**src/rtl/perif_uart_pkg.sv**
```systemverilog
// perif_uart_pkg: shared UART types, frame encodings and line constants
package perif_uart_pkg;
  typedef enum logic [2:0] {ST_IDLE, ST_START, ST_DATA, ST_PARITY, ST_STOP} uart_tx_state_e;
  typedef enum logic [1:0] {PAR_NONE = 2'd0, PAR_ODD = 2'd1, PAR_EVEN = 2'd2} parity_e;
  localparam logic [1:0] DB_5 = 2'd0;
  localparam logic [1:0] DB_6 = 2'd1;
  localparam logic [1:0] DB_7 = 2'd2;
  localparam logic [1:0] DB_8 = 2'd3;
  localparam logic UART_IDLE_LEVEL = 1'b1;
  function automatic logic [2:0] last_bit(input logic [1:0] db);
    return 3'(db) + 3'd4;
  endfunction
endpackage

```
**src/rtl/perif_sync_fifo.sv**
```systemverilog
// perif_sync_fifo: circular synchronous FIFO with full/empty/level, shared by TX and RX paths
module perif_sync_fifo #(
  parameter int P_WIDTH = 8,
  parameter int P_DEPTH = 8
) (
  input  logic                       i_clk,
  input  logic                       i_rst,
  input  logic                       i_push,
  input  logic                       i_pop,
  input  logic [P_WIDTH-1:0]         i_data,
  output logic [P_WIDTH-1:0]         o_data,
  output logic                       o_full,
  output logic                       o_empty,
  output logic [$clog2(P_DEPTH):0]   o_level
);
  localparam int AW = $clog2(P_DEPTH);
  logic [P_WIDTH-1:0] mem [P_DEPTH];
  logic [AW-1:0] wp, rp;
  logic [AW:0] cnt;
  logic push, pop;
  assign push = i_push && !o_full;
  assign pop = i_pop && !o_empty;
  assign o_full = cnt == (AW+1)'(P_DEPTH);
  assign o_empty = cnt == '0;
  assign o_level = cnt;
  assign o_data = mem[rp];
  always_ff @(posedge i_clk) begin
    if (i_rst) begin
      wp <= '0;
      rp <= '0;
      cnt <= '0;
    end else begin
      if (push) begin
        mem[wp] <= i_data;
        wp <= wp + AW'(1);
      end
      if (pop) rp <= rp + AW'(1);
      cnt <= cnt + (AW+1)'(push) - (AW+1)'(pop);
    end
  end
endmodule

```
**src/rtl/perif_uart_tx_fifo.sv**
```systemverilog
// perif_uart_tx_fifo: configurable UART transmitter fed by a circular TX FIFO
// Parity support is compiled in only when PERIF_UART_TX_PARITY_EN is defined.
module perif_uart_tx_fifo import perif_uart_pkg::*; #(
  parameter int P_FIFO_DEPTH = 8,
  parameter int P_BAUD_W = 16
) (
  input  logic                          i_clk,
  input  logic                          i_rst,
  input  logic                          i_en,
  input  logic                          i_wr_en,
  input  logic [7:0]                    i_data_tx,
  input  logic [P_BAUD_W-1:0]           i_baudrate,
  input  logic [1:0]                    i_data_bits,
  input  logic                          i_stop2,
  input  logic [1:0]                    i_parity,
  output logic                          o_tx_full,
  output logic                          o_tx_empty,
  output logic [$clog2(P_FIFO_DEPTH):0] o_tx_level,
  output logic                          o_busy,
  output logic                          o_overflow,
  output logic                          o_uart_tx
);
  uart_tx_state_e st;
  logic [7:0] head, sh, md;
  logic [2:0] nb, bitn;
  logic [P_BAUD_W-1:0] cnt, bd;
  logic stop2, has_par, pbit, par_en, pb, bnd, fin, ld, tx, ovf;
  perif_sync_fifo #(.P_WIDTH(8), .P_DEPTH(P_FIFO_DEPTH)) u_fifo (
    .i_clk(i_clk),
    .i_rst(i_rst),
    .i_push(i_wr_en),
    .i_pop(ld),
    .i_data(i_data_tx),
    .o_data(head),
    .o_full(o_tx_full),
    .o_empty(o_tx_empty),
    .o_level(o_tx_level)
  );
`ifdef PERIF_UART_TX_PARITY_EN
  assign par_en = i_parity == PAR_ODD || i_parity == PAR_EVEN;
`else
  assign par_en = 1'b0;
`endif
  // parity is precomputed from the head byte when it is loaded
  assign md = head & (8'hFF >> (DB_8 - i_data_bits));
  assign pb = i_parity == PAR_ODD ? ~^md : ^md;
  assign bnd = cnt == bd;
  assign fin = st == ST_STOP && bnd && (!stop2 || bitn == 3'd1);
  assign ld = i_en && !o_tx_empty && (st == ST_IDLE || fin);
  assign o_busy = st != ST_IDLE;
  assign o_uart_tx = tx;
  assign o_overflow = ovf;
  always_ff @(posedge i_clk) begin
    if (i_rst) ovf <= 1'b0;
    else if (i_wr_en && o_tx_full) ovf <= 1'b1;
  end
  always_ff @(posedge i_clk) begin
    if (i_rst || !i_en) begin
      st <= ST_IDLE;
      tx <= UART_IDLE_LEVEL;
      cnt <= '0;
      bitn <= '0;
    end else if (ld) begin
      st <= ST_START;
      tx <= 1'b0;
      cnt <= '0;
      bd <= i_baudrate;
      bitn <= '0;
      sh <= head;
      nb <= last_bit(i_data_bits);
      stop2 <= i_stop2;
      has_par <= par_en;
      pbit <= pb;
    end else if (st != ST_IDLE) begin
      if (!bnd) cnt <= cnt + P_BAUD_W'(1);
      else begin
        cnt <= '0;
        bd <= i_baudrate;
        case (st)
          ST_START: begin
            st <= ST_DATA;
            tx <= sh[0];
            sh <= sh >> 1;
            bitn <= '0;
          end
          ST_DATA: begin
            if (bitn == nb) begin
              st <= has_par ? ST_PARITY : ST_STOP;
              tx <= has_par ? pbit : UART_IDLE_LEVEL;
              bitn <= '0;
            end else begin
              tx <= sh[0];
              sh <= sh >> 1;
              bitn <= bitn + 3'd1;
            end
          end
          ST_PARITY: begin
            st <= ST_STOP;
            tx <= UART_IDLE_LEVEL;
            bitn <= '0;
          end
          ST_STOP: begin
            st <= fin ? ST_IDLE : ST_STOP;
            bitn <= 3'd1;
          end
          default: st <= ST_IDLE;
        endcase
      end
    end
  end
endmodule

```
**config.mk**
```make
export PLATFORM = ihp-sg13g2
export DESIGN_NAME = perif_uart_tx_fifo
export DESIGN_NICKNAME = d
export VERILOG_FILES = /design/src/rtl/perif_uart_pkg.sv /design/src/rtl/perif_sync_fifo.sv /design/src/rtl/perif_uart_tx_fifo.sv
export SDC_FILE = /design/constraint.sdc
export NUM_CORES = 1
export LEC_CHECK = 0
export ABC_AREA = 1
export BUFFER_PORTS_ARGS = -buffer_cell sg13g2_buf_2
export CORE_ASPECT_RATIO = 1.4
export CORE_MARGIN = 25
export CORE_UTILIZATION = 35
export DETAILED_ROUTE_END_ITERATION = 10
export GPL_ROUTABILITY_DRIVEN = 0
export PLACE_DENSITY = 0.57
export SLEW_MARGIN = 20
export SYNTH_ARGS = -nofsm -noshare
export SYNTH_HDL_FRONTEND = slang
export SYNTH_SLANG_ARGS = --single-unit
```
**constraint.sdc**
```tcl
create_clock -name i_clk -period 1.5 [get_ports i_clk]
set_clock_uncertainty 0.15 [all_clocks]
set_input_delay 0.3 -clock i_clk [delete_from_list [all_inputs] [get_ports i_clk]]
set_output_delay 0.3 -clock i_clk [all_outputs]
set_load 0.01 [all_outputs]
```
==> run summary, run 1 <==
TritonCTS sink count: 128
Total grt overflow: 0
Crit. Startpoint: cnt[1]
Crit-path cells: xnor2_1, nand2_1, nor2_1, nand2_1, nor2_2, nand3_1, nand2_2, buf_2, nand4_1, buf_4, xnor2_1, buf_1, nand2_2, nand3_1, a21oi_2
Worst Tran Pin Value: 232 ps
Crit path required time: 1600 ps
# rows: 55
Outcome: complete, but fails checks
Final min period: 1780 ps
RSZ-0062 raised after global routing: yes
Clock slew at reported path FFs: 20 ps
Number of max-cap violations: 0
Final nets: 1113
Synth warnings: 1
Max-fanout violation count: 1
P_int: 10.3 mW
Lkg Pwr: 1050 nW
Register area share after synthesis: 55.5%
Vias after detailed routing: 5373
CP max FO: 4
Seq pwr share: 46.9%
Ranking of synthesized cells by area: dfrbpq_1 (55%), o21ai_1 (9.5%), nand2_1 (6.4%), a21oi_1 (4.5%), inv_1 (4.0%)
Post-placement cell count: 976
Final cycle utilization of the critical path: 118%
Area grow syn2layout: 45.3%
Pin count of the biggest net entering global routing: 17
Die height: 263 um
Max-slew headroom: 90.8%
DRT Pass-1 Iters: 4
Cell family with most CP delay: simple AND/OR/NAND/NOR gates
HP Class: in2reg
Gr usage total: 5.55%
Yosys top cell area share: 55.5%
Num CTS Buffers: 49
Initial core utilization: 36.0%
Slowest cell on the critical path: dfrbpq_2
Filler cell count: 1810
Final non-filler cell total: 1082
Number of H-tree levels: 5
Share of layout cells above drive strength 1: 21.7%
WS Path Type: reg2reg
Synth area leader: dfrbpq_1
VDD IR max: 14.0 mV
Slew Viols, Final: 0
Most used cells in the layout excluding fill and tap cells: tiehi (128), o21ai_1 (119), buf_1 (115)
Comb power frac: 18.8%
Cell count after synthesis: 701
Setup TNS: -8450 ps
Vias per cell: 4.97
Number of well taps: 0
Synth Register Bits: 128
Fmax: 563 MHz
Post-Route WL: 21800 um
Final setup fails: 58
Nature of the critical path endpoint: flop
Initial antenna violation count: 0
Worst-Skew Late Latency: 370 ps
Half-perimeter wire length after placement: 15900 um
Area of the mapped netlist: 0.0113 sq mm
Critical R2R Launch: cnt[1]
CTS tree: built
Worst hold start: i_rst
Vias in the first global route: 5441
Post-detailed-route count of antenna-violating nets: 0
CP arrival: 1870 ps
Chip width: 202 um
Clk network pwr share: 34.3%
Netlist cell types: 32
1st-iter DRT viols: 215
Failing checks: max-fanout violations, negative setup slack
Commonest non-fill, non-tap cell in the layout: tiehi
Number of diodes: 0
Setup WS post-layout: -277 ps
Avg WL per Cell: 20.2 um
Residual DRC: 0
Net Sw Frac: 20.9%
First-pass GRT wire length: 34200 um
Core Footprint: 0.0314 sq mm
# port buffers: 39
Pwr/cell area: 790 mW/mm^2
CP Launch Type: flop
Pre-CTS setup slack: -235 ps
CP bufs+invs: 3
Fin. Hold Viols: 0
Net Sw Power: 2.71 mW
Max stage delay on crit path: 180 ps
Syn_area_per_cell: 16.1 sq um
Die Area: 0.0530 sq mm
Root Buffer: buf_8
CTS Buffer Depth: 3
I/O Pins: 42
[worst paths after layout]
check                      endpoint  cells after the start  slack (ps)
hold reg to reg                flop                      1         130
hold / removal    u_fifo.o_level[3]                      4          30
setup / recovery  u_fifo.o_level[2]                     15        -280
setup reg to reg  u_fifo.o_level[2]                     15        -280
[per-layer routing]
layer / vias up / GRT usage, % / routed length (um)
Metal5: - / 0 / 0
Metal4: 0 / 0.0990 / 473
Metal3: 53 / 7.59 / 7870
Metal2: 2268 / 15.4 / 13500
Metal1: 3052 / - / -
[stage by stage]
step           area, sq um  util (%)  hold slack [ps]  total power [mW]
6_report             16400      52.3             33.2              13.0
5_1_grt              16400      52.3             27.6              13.6
4_1_cts              16100      51.1             8.96              12.9
3_5_place_dp         13700      43.5              126              8.19
3_3_place_gp         13700      43.5              125              8.15
2_1_floorplan        12300         -              107              7.41
[kinds of logic (layout without fill, tap and decap cells)]
logic type | after synthesis | in the layout | synth area share, %
other cells | 1 | 128 | 0.0642
compound gates | 180 | 180 | 14.6
flops | 128 | 128 | 55.5
simple gates | 229 | 229 | 16.6
buf+inv | 122 | 376 | 7.38
xor+xnor | 22 | 22 | 2.82
mux | 19 | 19 | 3.05
[Yosys cell counts]
cell type and number:
nand3_1 25, a21oi_1 56, buf_4 1, and2_1 1
o21ai_1 119, nor2_1 47, xnor2_1 20, a221oi_1 2
dfrbpq_1 128, buf_2 3, nand2_2 3, inv_1 83
mux2_1 19, inv_2 4, nor2b_1 7, xor2_1 2
tiehi 1, buf_16 1, buf_8 3, and3_1 3
nor3_2 3, nand2b_1 5, nor2b_2 1, nand3b_1 1
a21oi_2 1, nor3_1 22, nor2_2 6, buf_1 27
nand2_1 100, nor4_1 2, a22oi_1 2, nand4_1 3
[power by group through the flow]
| stage | clock network [mW] | logic [mW] | registers [mW] |
|---|---|---|---|
| after global routing | 4.69 | 2.71 | 6.16 |
| final | 4.45 | 2.44 | 6.09 |
| after CTS | 4.51 | 2.28 | 6.10 |
| after global placement | 0 | 2.05 | 6.10 |
| after floorplan | 0 | 1.36 | 6.05 |
| after detailed placement | 0 | 2.07 | 6.12 |
[cell type report]
cell class	instances	area, sq um	share of cell area (%)
multi-input combinational	450	4430	27.0
timing repair buffer	236	2720	16.6
clock buffer	53	1530	9.33
tie	128	929	5.65
sequential	128	6310	38.4
inverter	87	503	3.06
[sequential cells by signal, indices dropped and copies added (netlist names), named ones only]
register / count
u_fifo.mem: 64
bd: 16
cnt: 16
sh: 8
u_fifo.o_level: 4
bitn: 3
st: 3
u_fifo.rp: 3
u_fifo.wp: 3
nb: 2
o_overflow: 1
o_uart_tx: 1
stop2: 1
[worst reg2reg max path, stage by stage, from the launching register on]
cell and delay (ps):
dfrbpq_2 180, xnor2_1 120, nand2_1 70, nor2_1 70, nand2_1 70, nor2_2 100, nand3_1 110, nand2_2 70
buf_2 80, nand4_1 90, buf_4 110, xnor2_1 110, buf_1 100, nand2_2 50, nand3_1 100, a21oi_2 80
[repair_timing]
| item | 4_1_cts | 5_1_grt |
|---|---|---|
| resized for setup | 59 | 41 |
| hold buffers | 28 | 0 |
| setup endpoints to repair | 61 | 107 |
| pin swaps | 24 | 16 |
| endpoints found under the hold margin | 49 | 0 |
| setup buffers | 12 | 15 |
No activity file was read; power rests on OpenSTA's default activity.
==> run 2, diff against run 1 <==
--- a/config.mk
+++ b/config.mk
@@ -6,7 +6,7 @@
 export NUM_CORES = 1
 export LEC_CHECK = 0
 export ABC_AREA = 1
-export BUFFER_PORTS_ARGS = -buffer_cell sg13g2_buf_2
+export BUFFER_PORTS_ARGS = -buffer_cell sg13g2_buf_4
 export CORE_ASPECT_RATIO = 1.4
 export CORE_MARGIN = 25
 export CORE_UTILIZATION = 35
==> run summary, run 2 (synthesis results as in run 1) <==
Residual DRC: 0
Initial core utilization: 36.0%
Vias after detailed routing: 5351
Root Buffer: buf_8
Seq pwr share: 47.3%
WS Path Type: reg2reg
Post-detailed-route count of antenna-violating nets: 0
Slew Viols, Final: 0
Setup WS post-layout: -287 ps
Net Sw Frac: 20.8%
Area grow syn2layout: 43.8%
1st-iter DRT viols: 244
Largest reg by FF count: u_fifo.mem
Area of placed instances: 0.0139 sq mm
Crit-path cells: xnor2_1, nand2_1, nor2_2, nand2_2, nor2_2, nand3_1, nand2_2, nand3_1, buf_4, buf_2, inv_4, o21ai_1, buf_4, buf_2, mux2_1
# port buffers: 39
CP Launch Type: flop
Pin count of the biggest net entering global routing: 17
VDD IR max: 13.7 mV
I/O Pins: 42
CTS tree: built
Setup TNS: -11100 ps
TritonCTS sink count: 128
Max-slew headroom: 91.4%
# rows: 55
Gr usage total: 5.58%
Comb power frac: 17.8%
Crit. Startpoint: cnt[11]
Number of well taps: 0
Nature of the critical path endpoint: flop
Die Area: 0.0530 sq mm
DRT Pass-1 Iters: 6
Fin. Hold Viols: 0
Pwr/cell area: 790 mW/mm^2
Chip width: 202 um
Final min period: 1790 ps
Largest registers: u_fifo.mem: 64 flops, bd: 16 flops, cnt: 16 flops
Vias per cell: 4.98
Die height: 263 um
Clock slew at reported path FFs: 20 ps
Clk network pwr share: 34.9%
Number of max-cap violations: 0
Pwr Total: 12.8 mW
Core Footprint: 0.0314 sq mm
Max stage delay on crit path: 180 ps
Max-fanout violation count: 1
Worst hold start: u_fifo.mem[7][6]
Worst-Skew Late Latency: 380 ps
Initial antenna violation count: 0
Vias in the first global route: 5506
Crit path required time: 1590 ps
Fmax: 560 MHz
Final nets: 1104
Design area: 0.0163 sq mm
Final cycle utilization of the critical path: 119%
Post-Route WL: 21400 um
Most used cells in the layout excluding fill and tap cells: tiehi (128), o21ai_1 (119), dfrbpq_1 (114)
Avg WL per Cell: 19.9 um
Critical R2R Launch: cnt[11]
Share of layout cells above drive strength 1: 18.1%
Final setup fails: 58
First-pass GRT wire length: 34300 um
Commonest non-fill, non-tap cell in the layout: tiehi
Final non-filler cell total: 1075
Lkg Pwr: 1060 nW
Max reg flops: 64
Number of H-tree levels: 5
Post-placement cell count: 974
P_int: 10.2 mW
Num CTS Buffers: 49
CTS Buffer Depth: 3
Total grt overflow: 0
Worst Tran Pin Value: 217 ps
Half-perimeter wire length after placement: 16000 um
CP arrival: 1880 ps
Failing checks: max-fanout violations, negative setup slack
HP Class: reg2reg
RSZ-0062 raised after global routing: yes
Number of diodes: 0
Outcome: complete, but fails checks
Slowest cell on the critical path: dfrbpq_2
Net Sw Power: 2.67 mW
Final core occ: 51.7%
CP max FO: 5
## run 2: worst paths after layout
check,cells after the start,slack [ps],end
worst max-delay path,15,-290,bd[1]
worst min-delay path,2,130,u_fifo.mem[7][6]
worst max register to register,15,-290,bd[1]
worst min register to register,2,130,u_fifo.mem[7][6]
## run 2: layout make-up
cell class	count	area, sq um
fill	1799	15200
sequential	128	6300
multi-input combinational	450	4280
timing repair buffer	227	2720
clock buffer	55	1550
tie	128	929
inverter	87	492
## run 2: timing repair
| action | in CTS | in global routing |
|---|---|---|
| endpoints found under the hold margin | 52 | 0 |
| setup buffers | 10 | 11 |
| resized for setup | 28 | 20 |
| pin swaps | 15 | 14 |
| hold buffers | 30 | 0 |
| endpoints found under the setup margin | 64 | 68 |
## run 2: worst max-delay path: cells and delay by family (launching register included)
kind            cells  cell delay (ps)
simple gates        7              570
buf+inv             5              440
flops               1              180
mux                 1              130
xor+xnor            1              110
compound gates      1               60
## run 2: layer usage
metal | up-vias | GRT usage [%] | routed length [um]
Metal1 | 3026 | - | -
Metal2 | 2260 | 15.5 | 13200
Metal3 | 65 | 7.72 | 7910
Metal4 | 0 | 0 | 289
Metal5 | - | 0 | 0
## run 2: through the flow
stage          worst slack [ps]  hold WS (ps)
6_report                   -287           135
4_1_cts                    -233           138
5_1_grt                    -457           148
3_3_place_gp               -252           127
3_5_place_dp               -283           130
2_1_floorplan              -157           107
## run 2: power by group through the flow
stage                     logic, mW  clock network, mW  registers (mW)
after floorplan                1.36                  0            6.05
after global placement         2.05                  0            6.10
after detailed placement       2.08                  0            6.11
after CTS                      2.24               4.54            6.09
after global routing           2.56               4.72            6.14
final                          2.28               4.48            6.08
==> run 3, diff against run 2 <==
--- a/config.mk
+++ b/config.mk
@@ -9,10 +9,11 @@
 export BUFFER_PORTS_ARGS = -buffer_cell sg13g2_buf_4
 export CORE_ASPECT_RATIO = 1.4
 export CORE_MARGIN = 25
-export CORE_UTILIZATION = 35
+export CORE_UTILIZATION = 54
 export DETAILED_ROUTE_END_ITERATION = 10
 export GPL_ROUTABILITY_DRIVEN = 0
-export PLACE_DENSITY = 0.57
+export PLACE_DENSITY = 0.81
+export SKIP_CTS_REPAIR_TIMING = 1
 export SLEW_MARGIN = 20
 export SYNTH_ARGS = -nofsm -noshare
 export SYNTH_HDL_FRONTEND = slang
==> run summary, run 3 (synthesis results as in run 1) <==
Root Buffer: buf_8
Die height: 221 um
Commonest non-fill, non-tap cell in the layout: tiehi
Clk network pwr share: 34.1%
P_int: 10.2 mW
Chip width: 172 um
Max stage delay on crit path: 190 ps
Initial antenna violation count: 0
1st-iter DRT viols: 610
Post-detailed-route count of antenna-violating nets: 0
Clock slew at reported path FFs: 30 ps
Residual DRC: 0
Worst-Skew Late Latency: 370 ps
Net Sw Frac: 22.6%
Max-fanout violation count: 1
Post-Route WL: 28300 um
Final nets: 1108
Cell family with most CP delay: simple AND/OR/NAND/NOR gates
CP bufs+invs: 3
Setup TNS: -21440 ps
Core Footprint: 0.0202 sq mm
Gr usage total: 8.15%
Filler cell count: 664
Failing checks: max-fanout violations, negative setup slack
Final cycle utilization of the critical path: 138%
CP arrival: 2130 ps
Critical R2R Launch: bd[0]
Outcome: complete, but fails checks
CP max FO: 8
RSZ-0062 raised after global routing: yes
TritonCTS sink count: 128
Max-slew headroom: 89.9%
Slowest cell on the critical path: dfrbpq_2
Half-perimeter wire length after placement: 16600 um
Crit path required time: 1570 ps
Area grow syn2layout: 44.3%
Pwr/cell area: 805 mW/mm^2
Vias in the first global route: 5566
DRT Pass-1 Iters: 4
Max reg flops: 64
Final non-filler cell total: 1077
# port buffers: 39
Comb power frac: 18.9%
Worst hold start: i_rst
Number of diodes: 0
Largest registers: u_fifo.mem: 64 flops, bd: 16 flops, cnt: 16 flops
Slew Viols, Final: 0
Die Area: 0.0381 sq mm
Vias per cell: 5.97
Cell mode on critical path: nor2_2
Hold Path Sink: u_fifo.o_level[3]
Vias after detailed routing: 6425
WS Path Type: reg2reg
R2R Path End: sh[6]
Reg-to-reg slack, setup: -560 ps
Crit-path cells: xnor2_1, nand2_1, nor2_2, nand2_2, nor2_2, nand3_1, nand2_2, nand3_1, buf_4, nor2_2, inv_2, a22oi_1, buf_2, o21ai_1, o21ai_1
Number of H-tree levels: 5
Net Sw Power: 2.96 mW
CTS tree: built
Final setup fails: 72
Number of max-cap violations: 0
Num CTS Buffers: 49
HP Class: in2reg
Pin count of the biggest net entering global routing: 17
CP Launch Type: flop
Hold path cells: 4
# rows: 44
VDD IR max: 21.5 mV
Avg WL per Cell: 26.3 um
Total grt overflow: 0
Pwr Total: 13.1 mW
Fin. Hold Viols: 0
Nature of the critical path endpoint: flop
Fmax: 484 MHz
Worst Tran Pin Value: 252 ps
Seq pwr share: 47.0%
Initial core utilization: 56.0%
Post-placement cell count: 955
First-pass GRT wire length: 35600 um
Lkg Pwr: 406 nW
R2R cell count: 15
CTS Buffer Depth: 3
I/O Pins: 42
Share of layout cells above drive strength 1: 20.8%
Most used cells in the layout excluding fill and tap cells: tiehi (128), o21ai_1 (119), buf_1 (118)
Number of well taps: 0
Final min period: 2060 ps
Setup WS post-layout: -565 ps
Largest reg by FF count: u_fifo.mem
==> run 3: worst reg2reg max path, stage delays in order, from the launching register on <==
cell and delay [ps]:
dfrbpq_2 190, xnor2_1 100, nand2_1 90, nor2_2 110, nand2_2 70, nor2_2 100, nand3_1 180, nand2_2 80
nand3_1 90, buf_4 100, nor2_2 80, inv_2 40, a22oi_1 180, buf_2 180, o21ai_1 90, o21ai_1 80
==> run 3: final cells by class <==
cell class	count	area [sq um]	area share [%]
Sequential cell	128	6310	38.7
Multi-Input combinational cell	450	4380	26.8
Timing Repair Buffer	231	2660	16.3
Clock buffer	53	1530	9.40
Tie cell	128	929	5.70
Inverter	87	508	3.11
==> run 3: how the worst max path moves through the flow <==
stage                      start           endpoint  cells past startpoint
after floorplan           bd[13]              sh[5]                     15
after CTS                  bd[1]              sh[6]                     15
final                      bd[0]              sh[6]                     15
after global routing      cnt[1]              sh[6]                     15
after global placement    bd[15]              sh[3]                     15
after detailed placement   bd[1]  u_fifo.o_level[3]                     14
==> run 3: through the flow <==
step / worst slack [ps] / cell area [sq um] / util (%) / hold slack (ps)
after detailed placement: -382 / 13600 / 67.2 / 129
after CTS: -412 / 15100 / 74.8 / -64.4
after floorplan: -157 / 12300 / - / 107
after global routing: -731 / 16300 / 80.7 / 42.1
final: -565 / 16300 / 80.7 / 70.8
after global placement: -229 / 13600 / 67.2 / 121
==> run 3: per-layer routing <==
| layer | global-route usage, % | wire, um | vias up |
|---|---|---|---|
| Metal1 | - | - | 3029 |
| Metal2 | 23.6 | 15800 | 2949 |
| Metal3 | 9.75 | 8930 | 447 |
| Metal4 | 0.858 | 3580 | 0 |
| Metal5 | 0 | 0 | - |
==> run 3: power by group through the flow <==
stage,Clock (mW),Sequential [mW],Combinational (mW)
2_1_floorplan,0,6.05,1.36
3_5_place_dp,0,6.15,2.00
5_1_grt,4.65,6.22,2.69
3_3_place_gp,0,6.11,1.90
4_1_cts,4.44,6.12,2.06
6_report,4.47,6.17,2.48
